[src/rtl/demux_pkg.sv]
// Shared constants for the 4-way write-side demux; see demux4_route.sv for the
// optional DEMUX_BROADCAST_EN build.
package demux_pkg;

  localparam int NUM_WAYS = 4;
  localparam int SEL_W    = 2;

  localparam int CH_REG = 0;
  localparam int CH_MEM = 1;
  localparam int CH_PC  = 2;
  localparam int CH_DBG = 3;

  localparam logic [0:0] ST_EMPTY = 1'b0;
  localparam logic [0:0] ST_FULL  = 1'b1;

  typedef logic [SEL_W-1:0] sel_t;

  function automatic logic [NUM_WAYS-1:0] sel_onehot(input sel_t sel);
    sel_onehot = NUM_WAYS'(1) << sel;
  endfunction

endpackage

[src/rtl/demux_slot.sv]
// One-entry holding register for a single demux channel with valid/ready
// handshake; can_load lets the word be replaced in the cycle it drains.
module demux_slot
  import demux_pkg::*;
#(
  parameter int LENGTH = 32
) (
  input  logic            clk,
  input  logic            rst_n,
  input  logic            load,
  input  logic [LENGTH:1] din,
  input  logic            take,
  output logic [LENGTH:1] dout,
  output logic            full,
  output logic            can_load
);

  logic [0:0]      state_q, state_d;
  logic [LENGTH:1] data_q, data_d;

  assign full     = (state_q == ST_FULL);
  assign can_load = !full | take;
  assign dout     = data_q;

  // A load wins over a drain; the data register keeps its value once emptied.
  always_comb begin
    state_d = state_q;
    data_d  = data_q;
    if (load) begin
      state_d = ST_FULL;
      data_d  = din;
    end else if (full && take) begin
      state_d = ST_EMPTY;
    end
  end

  always_ff @(posedge clk) begin
    if (!rst_n) begin
      state_q <= ST_EMPTY;
      data_q  <= '0;
    end else begin
      state_q <= state_d;
      data_q  <= data_d;
    end
  end

endmodule

[src/rtl/demux4_route.sv]
// Routes one source word to one of four buffered destination channels.
// Defining DEMUX_BROADCAST_EN adds the bcast port for an all-channel write.
module demux4_route
  import demux_pkg::*;
#(
  parameter int LENGTH = 32
) (
  input  logic            clk,
  input  logic            rst_n,
  input  logic [1:0]      s,
  input  logic            in_valid,
  output logic            in_ready,
  input  logic [LENGTH:1] d,
`ifdef DEMUX_BROADCAST_EN
  input  logic            bcast,
`endif
  output logic [LENGTH:1] y0,
  output logic [LENGTH:1] y1,
  output logic [LENGTH:1] y2,
  output logic [LENGTH:1] y3,
  output logic            v0,
  output logic            v1,
  output logic            v2,
  output logic            v3,
  input  logic            r0,
  input  logic            r1,
  input  logic            r2,
  input  logic            r3
);

  logic [NUM_WAYS-1:0] take_w, load_w, full_w, can_w, sel_oh;
  logic [LENGTH:1]     dout_w [NUM_WAYS];
  logic                accept;

  assign take_w[CH_REG] = r0;
  assign take_w[CH_MEM] = r1;
  assign take_w[CH_PC]  = r2;
  assign take_w[CH_DBG] = r3;

  assign sel_oh = sel_onehot(s);
  assign accept = in_valid & in_ready;

  // Ready depends only on slot occupancy and consumer ready, never on d.
`ifdef DEMUX_BROADCAST_EN
  assign in_ready = bcast ? (&can_w) : can_w[s];
  assign load_w   = accept ? (bcast ? {NUM_WAYS{1'b1}} : sel_oh) : '0;
`else
  assign in_ready = can_w[s];
  assign load_w   = {NUM_WAYS{accept}} & sel_oh;
`endif

  for (genvar k = 0; k < NUM_WAYS; k++) begin : g_slot
    demux_slot #(.LENGTH(LENGTH)) u_slot (
      .clk      (clk),
      .rst_n    (rst_n),
      .load     (load_w[k]),
      .din      (d),
      .take     (take_w[k]),
      .dout     (dout_w[k]),
      .full     (full_w[k]),
      .can_load (can_w[k])
    );
  end

  assign y0 = dout_w[CH_REG];
  assign y1 = dout_w[CH_MEM];
  assign y2 = dout_w[CH_PC];
  assign y3 = dout_w[CH_DBG];
  assign v0 = full_w[CH_REG];
  assign v1 = full_w[CH_MEM];
  assign v2 = full_w[CH_PC];
  assign v3 = full_w[CH_DBG];

endmodule
[config.mk]
export PLATFORM = ihp-sg13g2
export DESIGN_NAME = demux4_route
export DESIGN_NICKNAME = d
export VERILOG_FILES = /design/src/rtl/demux_pkg.sv /design/src/rtl/demux_slot.sv /design/src/rtl/demux4_route.sv
export SDC_FILE = /design/constraint.sdc
export NUM_CORES = 1
export LEC_CHECK = 0
export ABC_AREA = 1
export BUFFER_PORTS_ARGS = -buffer_cell sg13g2_buf_2
export CAP_MARGIN = 20
export CORE_MARGIN = 20
export CORE_UTILIZATION = 54
export DETAILED_ROUTE_END_ITERATION = 8
export PLACE_DENSITY = 0.83
export SETUP_SLACK_MARGIN = 0.1
export SLEW_MARGIN = 10
export SYNTH_ARGS = -nofsm -noshare
export SYNTH_HDL_FRONTEND = slang
export SYNTH_SLANG_ARGS = --single-unit
[constraint.sdc]
create_clock -name clk -period 3 [get_ports clk]
set_input_delay 0.45 -clock clk [delete_from_list [all_inputs] [get_ports clk]]
set_output_delay 0.45 -clock clk [all_outputs]
set_load 0.02 [all_outputs]
==> After elaboration in Yosys (flattened, before gate mapping) <==
Cells that the tools add are included.
{ "totals": {"register_bits": 132, "latchBits": 0, "ramBits": 0, "mem_bits_ro": 0, "input_bits": 41, "word_cells": 38, "mem_count": 0} }
{ "classes": {"addsub": 0, "multipliers": 0, "div_mod_pow": 0, "order_cmp": 1, "n_eq_ne": 0, "n_shift": 1, "muxes": 10, "n_bitwise": 6, "n_reduce_logical": 12} }
{ "ops": {"columns": ["op", "count"], "rows": [
  ["1-bit two-way mux", 9],
  ["2-bit nonzero test", 4],
  ["4-bit AND", 1],
  ["1-bit logical AND", 4],
  ["1-bit zero test", 4],
  ["1-bit bitwise OR", 4],
  ["1-bit by 2-bit << shifter with 4-bit output (first input constant)", 1],
  ["2-bit by 3-bit less-than comparator with 1-bit output (second input constant)", 1],
  ["1-bit binary-select mux with 2-bit select", 1],
  ["1-bit AND", 1]
]} }

==> Logic depth before layout (Yosys ltp) <==
Gate-level depths: netlist (run 1).
{ "logic_depth": {"ltp_word": 7, "depth_mapped": 11, "ltp_nobuf": 8} }

==> Hierarchy <==
Synthesis (run 1) repeated with hierarchy kept, for this count alone.
{ "hier_totals": {"hier_cells": 602, "area_unflattened_um2": 13121.7} }
{ "modules_own_cells": {"columns": ["module", "instances", "cells_each", "area_per_inst_um2"], "rows": [
  ["demux_slot", 4, 145, 3235.1],
  ["demux4_route", 1, 22, 181.4]
]} }

==> Least setup slack after synthesis (run 1) <==
No wires, ideal clock.
{ "synth_path": {"path_kind": "input to output", "start": "in r3", "end": "out in_ready", "arrival_time_ns": 0.883, "setup_slack_ns": 1.667, "path_stages": 6, "n_path_buf": 2, "path_cell_list": "nor2_2 -> nor2_1 -> nor2_1 -> nand2_2 -> buf_8 -> buf_2"} }
{ "synth_via": {"elab_chain_cells": 3} }
{ "synth_lines": {"columns": ["element", "line_no", "text"], "rows": [
  ["start: declaration", "demux4_route.sv:28", "input logic r3"],
  ["1-bit bitwise OR", "demux_slot.sv:22", "assign can_load = !full | take;"],
  ["1-bit binary-select mux with 2-bit select", "demux4_route.sv:48", "assign in_ready = can_w[s];"],
  ["1-bit two-way mux (implied by the code)", "demux4_route.sv:48", null],
  ["end: declaration", "demux4_route.sv:12", "output logic in_ready,"]
]} }
No other way between the ends. The select of a mux whose other input is x is not followed.

==> Final worst setup path (run 1) <==
{ "layout_path": {"start": "in s[0]", "end": "reg g_slot[0].u_slot.data_q (netlist bit g_slot[0].u_slot.dout[6])"} }
{ "layout_via": {"elab_chain_cells": 4, "word_cells_on_any_way": 5} }
{ "layout_lines": {"columns": ["element", "line_no", "text"], "rows": [
  ["start: declaration", "demux4_route.sv:10", "input logic [1:0] s,"],
  ["1-bit binary-select mux with 2-bit select", "demux4_route.sv:48", null],
  ["1-bit two-way mux (implied by the code)", "demux4_route.sv:48", null],
  ["1-bit AND", "demux4_route.sv:41", "assign accept = in_valid & in_ready;"],
  ["4-bit AND (*)", "demux4_route.sv:49", "assign load_w = {NUM_WAYS{accept}} & sel_oh;"],
  ["end signal: assignment", "demux_slot.sv:43", "data_q <= data_d;"],
  ["end: declaration", "demux_slot.sv:19", "logic [LENGTH:1] data_q, data_d;"]
]} }
Mark *: on every way between the ends. The rest lies on a longest branch, timed or not. The select of a mux whose other input is x is not followed.
A chain may end at the register's enable or synchronous reset.

==> metrics.md, run 1 <==
| Metric | Value |
|---|---|
| Status | `complete, but fails checks` |
| Failing checks | `max-fanout violations` |
| Drt total wl | `29400 um` |
| Reg-to-reg endpoint | `g_slot[0].u_slot.dout[6]` |
| Die H | `201 um` |
| Initial core utilization | `56.1%` |
| GRT Max-Usage Layer | `Metal2` |
| Critical path, cell by cell | `buf_2 -> inv_4 -> nand2_2 -> nor2_2 -> nor2_1 -> nand2_2 -> buf_1 -> buf_2 -> buf_1 -> buf_1 -> buf_1 -> buf_1 -> buf_1 -> nand4_1 -> nand2_1 -> nor2b_2` |
| Crit path max fanout | `8` |
| Setup crit end kind | `register` |
| Site Rows | `41` |
| CP max-delay cell | `buf_1` |
| CP Buf/Inv Count | `9` |
| # resized after CTS | `0` |
| GR Layer Usage Metal4 | `0.156%` |
| First-pass GRT wire length | `44600 um` |
| Initial antenna violation count | `0` |
| Area delta synth->final | `24.8%` |
| Skew-Pair Late Insertion Delay | `0.37 ns` |
| Post-synth top area cell | `dfrbpq_1` |
| CP Class | `in2reg` |
| Hold Path Depth | `4` |
| Switch Pwr | `0.000958 W` |
| Clock Sinks | `132` |
| Final net count | `1207` |
| Fill count | `1191` |
| Ys Warns | `1` |
| Post-synthesis compound-gate area fraction | `0.260%` |
| Seq/Total Area, Yosys | `46.4%` |
| Grt ovf | `0` |
| Share of post-route cells with drive strength above 1 | `40.1%` |
| Fmax | `551 MHz` |
| Min Tclk post-route | `1.82 ns` |
| Flops & latches, synth | `132` |
| Post-synth top area share | `46.4%` |
| GRT Util Overall | `9.86%` |
| Sw Share | `18.2%` |
| GRT Metal2 Usage | `24.8%` |
| CTS buffer count | `49` |
| Syn Std Cell Area | `13900 um^2` |
| Syn avg cell area | `17.7 um^2` |
| Post-CTS setup buffers | `0` |
| Combinational Power Share | `9.9%` |
| Internal cell power | `0.00431 W` |
| WHS | `0.290 ns` |
| Clk root buf | `buf_8` |
| Metal3 usage | `15.5%` |
| Dpl hpwl | `22900 um` |
| CTS clk-pin slew, worst paths | `0.02 ns` |
| Yosys cell types | `20` |
| Worst R2R Start | `g_slot[3].u_slot.full` |
| Via count | `6187` |
| Most frequent CP cell | `buf_1` |
| Hold endpoint | `g_slot[3].u_slot.full` |
| Post-layout util | `70.0%` |
| Final Max Tran Viols | `0` |
| Storage cell area | `6470 um^2` |
| Critical Path AT | `2.06 ns` |
| Crit start category | `input port` |
| CTS tree | `built` |
| Seq pwr share | `47.7%` |
| Post-route setup TNS | `0 ns` |
| Slew headroom | `81.5%` |
| Ant diodes | `0` |
| Post-route ant nets | `0` |
| Largest cells by area after synthesis | `dfrbpq_1 46%, nand2b_2 12%, nor2b_2 11%` |
| Hold Path Class | `in2reg` |
| Max-cap violations | `0` |
| Critical Path RT | `3.25 ns` |
| Leakage power | `593 nW` |
| H-tree depth | `5` |
| Max Clock Skew | `0.00580 ns` |
| Mux contribution to synthesized area | `0%` |
| Worst Max-Slew Pin Slew | `0.465 ns` |
| RePlAce Congestion | `0.549` |
| Wire per inst | `25.2 um` |
| I/O pin total | `174` |
| Inst Count DP | `1115` |
| Starting DRT DRC Count | `363` |
| DRC errors left | `0` |
| # hold bufs at CTS | `0` |
| Max-fanout violation count | `1` |
| Tap cells | `0` |
| Final hold viol count | `0` |
| Gate Count Post-Synth | `788` |
| Core area | `24800 um^2` |
| IO Port Bufs | `173` |
| Critical path's top delay family | `buffers and inverters` |
| Max incr delay on CP | `0.18 ns` |
| Die area | `40300 um^2` |
| Worst reg2reg path depth | `15` |
| Vias in the first global route | `6410` |
| Simple-gate portion of the synthesized area | `42.2%` |
| Die W | `201 um` |
| Power per cell area | `303 nW/um^2` |
| Largest net degree at the start of global routing | `17` |
| Main combinational cell family by area after synthesis | `simple AND/OR/NAND/NOR gates` |
| Max rail drop VDD | `5.89 mV` |
| Area occupied by multi-input gates | `5920 um^2` |
| Fin cells | `1168` |
| Number of vias per cell | `5.30` |
| DR pass1 iterations | `4` |
| Flop-to-flop setup slack | `1.19 ns` |
| Post-synthesis xor/xnor area fraction | `0%` |
| Clock tree buffer depth | `3` |
| Final worst path period share | `60.5%` |
| Setup violators final | `0` |
| RSZ-0062 raised after global routing | `false` |
| Hold path startpoint | `r3` |
| Clock power frac | `42.4%` |
-- sequential cells by signal, summed over array words and instances, names as in the netlist --
signal	flops
g_slot.u_slot.full	4
g_slot.u_slot.dout	128
-- per-layer routing --
layer	share of wire [%]	wire length (um)
Metal4	3.2	944
Metal2	53	15500
Metal3	44	13000
Metal5	0	0
-- worst max path at each step --
stage / slack (ns) / cells after the start / endpoint / from
2_1_floorplan: 1.67 / 6 / in_ready / r3
3_3_place_gp: 0.93 / 15 / g_slot[1].u_slot.dout[6] / s[1]
3_5_place_dp: 0.85 / 15 / g_slot[0].u_slot.dout[10] / s[1]
4_1_cts: 1.21 / 15 / g_slot[1].u_slot.dout[7] / g_slot[3].u_slot.full
5_1_grt: 0.98 / 15 / g_slot[1].u_slot.dout[11] / g_slot[3].u_slot.full
6_report: 1.18 / 16 / g_slot[0].u_slot.dout[6] / s[0]
-- cell usage after synthesis --
library cell / n
dfrbpq_1: 132
a21oi_1: 4
nand2_2: 5
nand2b_1: 12
buf_4: 1
nand3_1: 4
nand2_1: 128
nand2b_2: 116
buf_8: 17
nand4_1: 128
nor2b_1: 12
buf_16: 12
nor2b_2: 116
nor2_2: 6
inv_4: 2
nor2_1: 4
buf_1: 37
buf_2: 6
tiehi: 1
inv_1: 45
-- power by group through the flow --
| stage | logic (W) | registers (W) | clock network (W) |
|---|---|---|---|
| 5_1_grt | 0.000565 | 0.00252 | 0.00235 |
| 6_report | 0.000520 | 0.00251 | 0.00224 |
| 3_3_place_gp | 0.000509 | 0.00253 | 0 |
| 3_5_place_dp | 0.000516 | 0.00253 | 0 |
| 4_1_cts | 0.000520 | 0.00251 | 0.00225 |
| 2_1_floorplan | 0.000374 | 0.00257 | 0 |
-- worst reg2reg max path: cells and delay by family, from the launching register on --
kind / cells / stage delay, ns
buffers and inverters: 8 / 1.09
AND/OR/NAND/NOR: 7 / 0.41
flip-flops: 1 / 0.18
-- metrics by stage --
stage / setup WS, ns / total power, W / instance area (um^2)
floorplan: 1.67 / 0.00294 / 14900
global placement: 0.925 / 0.00304 / 15900
detailed placement: 0.855 / 0.00305 / 15900
CTS: 1.21 / 0.00529 / 17400
global route: 0.983 / 0.00543 / 17400
finish: 1.18 / 0.00527 / 17400
-- cell families (layout without fill, tap and decap cells) --
family / Yosys count / count (layout)
and+or+nand+nor: 531 / 531
DFF: 132 / 132
buffers and inverters: 120 / 369
AOI/OAI and AO/OA: 4 / 4
other: 1 / 132
-- layout by cell type, fill, tap and decap left out, types with 4 or more instances in the layout --
cell type  instances
dfrbpq_1         132
buf_2            174
nor2b_2          116
inv_1             49
nand2_1          128
a21oi_1            4
nand3_1            4
buf_1             95
nor2b_1           12
buf_16            16
tiehi            132
nand2_2            5
nand2b_1          12
nand2b_2         116
nor2_1             4
nand4_1          128
buf_8             33
nor2_2             6
-- final cells by class --
class	count	area share, %
clock inverters	4	0.125
inverters	47	1.53
tie cells	132	5.50
multi-input cells	535	34.0
clock buffers	49	8.64
flip-flops and latches	132	37.2
repair buffers	269	13.0
Power figures use the tool's default switching activity.
==> inputs of run 2 (changes only) <==
- ABC_AREA: 1 -> 0
- CORE_UTILIZATION: 54 -> 53
- PLACE_DENSITY: 0.83 -> 0.84
- clock period: 3 -> 1.8 ns (I/O delays scaled with it)
==> metrics.md, run 2 <==
| Metric | Value |
|---|---|
| CP Buf/Inv Count | `1` |
| Final worst path period share | `69.0%` |
| Crit path depth | `3` |
| Die W | `185 um` |
| Post-CTS setup buffers | `0` |
| DR pass1 iterations | `4` |
| Syn Std Cell Area | `11100 um^2` |
| DRC errors left | `0` |
| Most frequent cell after synthesis | `and2_1` |
| Top post-synthesis cells by count | `160 x and2_1, 132 x dfrbpq_1, 128 x mux2_1, 13 x buf_2` |
| CTS clk-pin slew, worst paths | `0.02 ns` |
| # hold bufs at CTS | `0` |
| Fmax | `805 MHz` |
| Clock power frac | `44.7%` |
| Crit path max fanout | `3` |
| Final net count | `887` |
| Critical path, cell by cell | `nand2b_1 -> mux4_1 -> buf_2` |
| Wire per inst | `27.9 um` |
| Post-synthesis xor/xnor area fraction | `0%` |
| Main combinational cell family by area after synthesis | `multiplexers` |
| Internal cell power | `0.00694 W` |
| Placement Cell Area | `13400 um^2` |
| Critical Path AT | `0.97 ns` |
| Via count | `4355` |
| GRT Util Overall | `9.39%` |
| Sw Share | `16.3%` |
| Dpl hpwl | `18300 um` |
| Worst Max-Slew Pin Slew | `0.336 ns` |
| Die H | `185 um` |
| Min Tclk post-route | `1.24 ns` |
| Max Clock Skew | `0.0167 ns` |
| Clock Sinks | `132` |
| Largest register FFs | `128` |
| Clk root buf | `buf_8` |
| Die area | `34100 um^2` |
| Clock tree buffer depth | `3` |
| Max-fanout violation count | `1` |
| Mux contribution to synthesized area | `21.3%` |
| Switch Pwr | `0.00135 W` |
| Crit start category | `register` |
| Post-route setup TNS | `0 ns` |
| Power per cell area | `555 nW/um^2` |
| Number of vias per cell | `5.14` |
| Flops & latches, synth | `132` |
| Critical Path RT | `1.53 ns` |
| Syn avg cell area | `23.5 um^2` |
| Largest net degree at the start of global routing | `17` |
| Post-route design area | `14900 um^2` |
| CP Class | `reg2out` |
| Seq/Total Area, Yosys | `58.4%` |
| Leakage power | `453 nW` |
| Ys Warns | `1` |
| Hold Path Depth | `3` |
| Slew headroom | `86.6%` |
| Max rail drop VDD | `10.2 mV` |
| CTS tree | `built` |
| Ant diodes | `0` |
| Gate Count Post-Synth | `471` |
| # resized after CTS | `0` |
| Initial antenna violation count | `0` |
| Top_reg_cell synth | `dfrbpq_1` |
| I/O pin total | `174` |
| Share of post-route cells with drive strength above 1 | `27.6%` |
| Setup crit end kind | `output port` |
| Skew-Pair Late Insertion Delay | `0.37 ns` |
| RePlAce Congestion | `0.531` |
| CTS buffer count | `49` |
| Initial core utilization | `55.0%` |
| RSZ-0062 raised after global routing | `false` |
| Tap cells | `0` |
| Area delta synth->final | `34.8%` |
| Worst reg2reg path depth | `5` |
| Grt ovf | `0` |
| Combinational Power Share | `5.4%` |
| Starting DRT DRC Count | `216` |
| Max-cap violations | `0` |
| H-tree depth | `5` |
| Post-synthesis compound-gate area fraction | `0.328%` |
| CP max-delay cell | `mux4_1` |
| Setup violators final | `0` |
| Final hold viol count | `0` |
| Status | `complete, but fails checks` |
| Vias in the first global route | `4828` |
| Critical path's top delay family | `multiplexers` |
| Commonest non-fill, non-tap cell in the layout | `buf_2` |
| Core area | `20100 um^2` |
| Simple-gate portion of the synthesized area | `14.0%` |
| IO Port Bufs | `173` |
| First-pass GRT wire length | `35600 um` |
| Hold Path Class | `in2reg` |
| Post-synth top area cell | `dfrbpq_1` |
| Largest cells by area after synthesis | `dfrbpq_1 58%, mux2_1 21%, and2_1 13%` |
| Final Max Tran Viols | `0` |
| Max incr delay on CP | `0.21 ns` |
| Post-route ant nets | `0` |
| Drt total wl | `23700 um` |
| Yosys cell types | `17` |
| Site Rows | `37` |
| Seq pwr share | `49.9%` |
| Most frequent cells in the layout | `176 x buf_2, 160 x and2_1, 132 x dfrbpq_1, 132 x tiehi, 128 x mux2_1` |
| Failing checks | `max-fanout violations` |
| Post-synth top area share | `58.4%` |
run 2: changes by cell type in the layout (fill, tap and decap cells not counted), moves of 10 or more:
cell      previous run  this run
and2_1               0       160
mux2_1               0       128
nor2b_2            116         1
nand2b_2           116         2
buf_1               95        45
nand2_1            128         0
inv_1               49         6
nand4_1            128         2
nor2b_1             12         0
nand2b_1            12         2
run 2: worst paths after layout:
check	start	endpoint	slack, ns
worst min register to register	g_slot[1].u_slot.full	g_slot[1].u_slot.full	0.32
worst min-delay path	r1	g_slot[1].u_slot.full	0.14
worst max register to register	g_slot[2].u_slot.full	g_slot[2].u_slot.dout[8]	0.65
worst max-delay path	g_slot[2].u_slot.full	in_ready	0.56
run 2: logic make-up after synthesis:
logic type / Yosys count
DFF: 132
AOI/OAI and AO/OA: 4
buffers and inverters: 36
other: 1
and+or+nand+nor: 169
muxes: 129
run 2: layout make-up:
type	count	area, um^2
clock buffers	49	1500
clock inverters	4	21.8
fillers	827	5210
inverters	2	10.9
multi-input cells	302	3950
flip-flops and latches	132	6470
tie cells	132	958
repair buffers	227	2020
run 2: worst register-to-register path: stages, from the launching register on:
cell and delay (ns):
dfrbpq_1 0.17, nand2b_1 0.08, nand3_1 0.31, buf_4 0.20
buf_4 0.12, mux2_1 0.14
run 2: power by group through the flow:
stage	logic [W]	registers, W	clock network (W)
final	0.000450	0.00414	0.00370
after global routing	0.000490	0.00414	0.00388
after CTS	0.000450	0.00414	0.00373
after detailed placement	0.000445	0.00417	0
after global placement	0.000436	0.00416	0
after floorplan	0.000254	0.00421	0
run 2: metal layers:
metal,global-route usage (%),share of wire (%),wire (um)
Metal5,0,0,0
Metal4,0,1.7,404
Metal3,13.9,42,9940
Metal2,24.9,56,13400
run 2: metrics by stage:
step / total power [W] / hold slack (ns) / setup WS (ns) / utilization, % / std cells
after floorplan: 0.00446 / 0.343 / 0.875 / - / 602
after global placement: 0.00460 / 0.299 / 0.489 / 66.5 / 795
after detailed placement: 0.00461 / 0.309 / 0.465 / 66.5 / 795
after CTS: 0.00831 / 0.124 / 0.547 / 74.1 / 848
after global routing: 0.00852 / 0.0987 / 0.472 / 74.1 / 848
final: 0.00829 / 0.136 / 0.558 / 74.1 / 848
==> inputs of run 3 (changes only) <==
- CORE_UTILIZATION: 53 -> 48
- PLACE_DENSITY: 0.84 -> 0.81
- clock period: 1.8 -> 1 ns (I/O delays scaled with it)
==> metrics.md, run 3 (synthesis results as in run 2) <==
| Metric | Value |
|---|---|
| Status | `complete, but fails checks` |
| Failing checks | `max-fanout violations, negative setup slack` |
| GRT Util Overall | `9.14%` |
| Die area | `36800 um^2` |
| Skew-Pair Late Insertion Delay | `0.37 ns` |
| Hold path startpoint | `d[24]` |
| CP Class | `reg2out` |
| Crit path max fanout | `2` |
| Final hold viol count | `0` |
| Max Clock Skew | `0.00612 ns` |
| Inst Count DP | `806` |
| Worst R2R Start | `g_slot[2].u_slot.full` |
| CTS buffer count | `49` |
| DRC errors left | `0` |
| Crit start category | `register` |
| RSZ-0062 raised after global routing | `true` |
| Tap cells | `0` |
| Commonest non-fill, non-tap cell in the layout | `buf_2` |
| Reg-to-reg endpoint | `g_slot[2].u_slot.dout[8]` |
| Leakage power | `539 nW` |
| Fmax | `868 MHz` |
| Worst Max-Slew Pin Slew | `0.219 ns` |
| Core area | `22400 um^2` |
| Hold Path Class | `in2reg` |
| Fin cells | `885` |
| Share of post-route cells with drive strength above 1 | `32.2%` |
| WHS | `0.0906 ns` |
| IO Port Bufs | `173` |
| Number of vias per cell | `5.20` |
| Die H | `192 um` |
| Vias in the first global route | `4811` |
| Hold Path Depth | `3` |
| Max incr delay on CP | `0.21 ns` |
| Clk root buf | `buf_8` |
| Clock Sinks | `132` |
| CTS clk-pin slew, worst paths | `0.02 ns` |
| Setup violators final | `111` |
| DR pass1 iterations | `6` |
| Max-cap violations | `0` |
| Drt total wl | `26200 um` |
| Max-fanout violation count | `1` |
| Starting DRT DRC Count | `195` |
| Post-route ant nets | `0` |
| # hold bufs at CTS | `0` |
| Via count | `4601` |
| Setup crit end kind | `output port` |
| Final worst path period share | `115%` |
| CP max-delay cell | `mux4_1` |
| Max rail drop VDD | `10.2 mV` |
| Area delta synth->final | `48.4%` |
| CTS tree | `built` |
| Area occupied by multi-input gates | `3960 um^2` |
| Critical path, cell by cell | `nand2b_2 -> buf_2 -> mux4_1 -> buf_8` |
| Worst reg2reg path depth | `8` |
| Final worst slack | `-0.152 ns` |
| Site Rows | `39` |
| I/O pin total | `174` |
| Min Tclk post-route | `1.15 ns` |
| Initial core utilization | `49.5%` |
| H-tree depth | `5` |
| Die W | `192 um` |
| Storage cell area | `6470 um^2` |
| Slew headroom | `91.3%` |
| Critical Path AT | `1.00 ns` |
| Ant diodes | `0` |
| Hold endpoint | `g_slot[3].u_slot.dout[24]` |
| Flop-to-flop setup slack | `-0.07 ns` |
| Clock tree buffer depth | `3` |
| Final Max Tran Viols | `0` |
| Power per cell area | `928 nW/um^2` |
| Grt ovf | `0` |
| Largest register FFs | `128` |
| Critical Path RT | `0.85 ns` |
| RePlAce Congestion | `0.563` |
| Post-route design area | `16400 um^2` |
| Initial antenna violation count | `0` |
| Fill count | `892` |
| Most frequent cells in the layout | `179 x buf_2, 160 x and2_1, 132 x tiehi` |
| Wire per inst | `29.6 um` |
| Dpl hpwl | `19000 um` |
| Setup WS pre-CTS | `-0.0339 ns` |
| First-pass GRT wire length | `36800 um` |
| Placement Cell Area | `13700 um^2` |
| Final net count | `924` |
| Largest net degree at the start of global routing | `17` |
run 3: cell types whose count changed in the layout (fill, tap and decap cells not counted), sizes merged:
| cell | delta |
|---|---|
| buf | +37 |
run 3: timing repair:
item | 4_1_cts | 5_1_grt
setup buffers | 13 | 13
resized for setup | 55 | 33
pin swaps | 4 | 1
endpoints found under the setup margin | 101 | 133
run 3: stage by stage:
step           total power (W)  util [%]  setup TNS [ns]
2_1_floorplan          0.00804         -               0
4_1_cts                 0.0152      71.3          -0.157
5_1_grt                 0.0157      73.5          -10.11
3_3_place_gp           0.00833      61.3               0
6_report                0.0153      73.5           -3.76
3_5_place_dp           0.00836      61.3          -0.642
run 3: worst max path at each step:
stage                          startpoint                   endpoint  cells past startpoint  slack, ns
detailed placement                  rst_n  g_slot[1].u_slot.dout[25]                      7      -0.03
floorplan           g_slot[3].u_slot.full  g_slot[3].u_slot.dout[10]                      5       0.15
CTS                 g_slot[3].u_slot.full                   in_ready                      4      -0.16
global placement                       r1  g_slot[1].u_slot.dout[19]                      6       0.02
global route        g_slot[3].u_slot.full                   in_ready                      4      -0.21
finish              g_slot[3].u_slot.full                   in_ready                      4      -0.15
run 3: cell type report:
type / instances / share of cell area, %
clock buffer: 49 / 9.15
clock inverter: 4 / 0.132
inverter: 2 / 0.0662
multi-input combinational: 302 / 24.1
sequential: 132 / 39.4
tie: 132 / 5.83
timing repair buffer: 264 / 21.3
run 3: worst max-delay path, delay by kind of cell (launching register included):
family / cells / cell delay, ns
flops: 1 / 0.20
buf+inv: 2 / 0.17
simple gates: 1 / 0.05
mux: 1 / 0.21
run 3: layer usage:
metal   part of all wire (%)  track usage (%)  vias up  routed length, um
Metal5                     0                0        -                  0
Metal1                     -                -     2375                  -
Metal2                    58             24.8     2144              15200
Metal3                    40             13.1       82              10400
Metal4                   2.7           0.0611        0                697
run 3: where the power goes:
part	internal, W	switching (W)
clock	0.00475	0.00201
combinational	0.000558	0.000497
sequential	0.00738	0.0000633
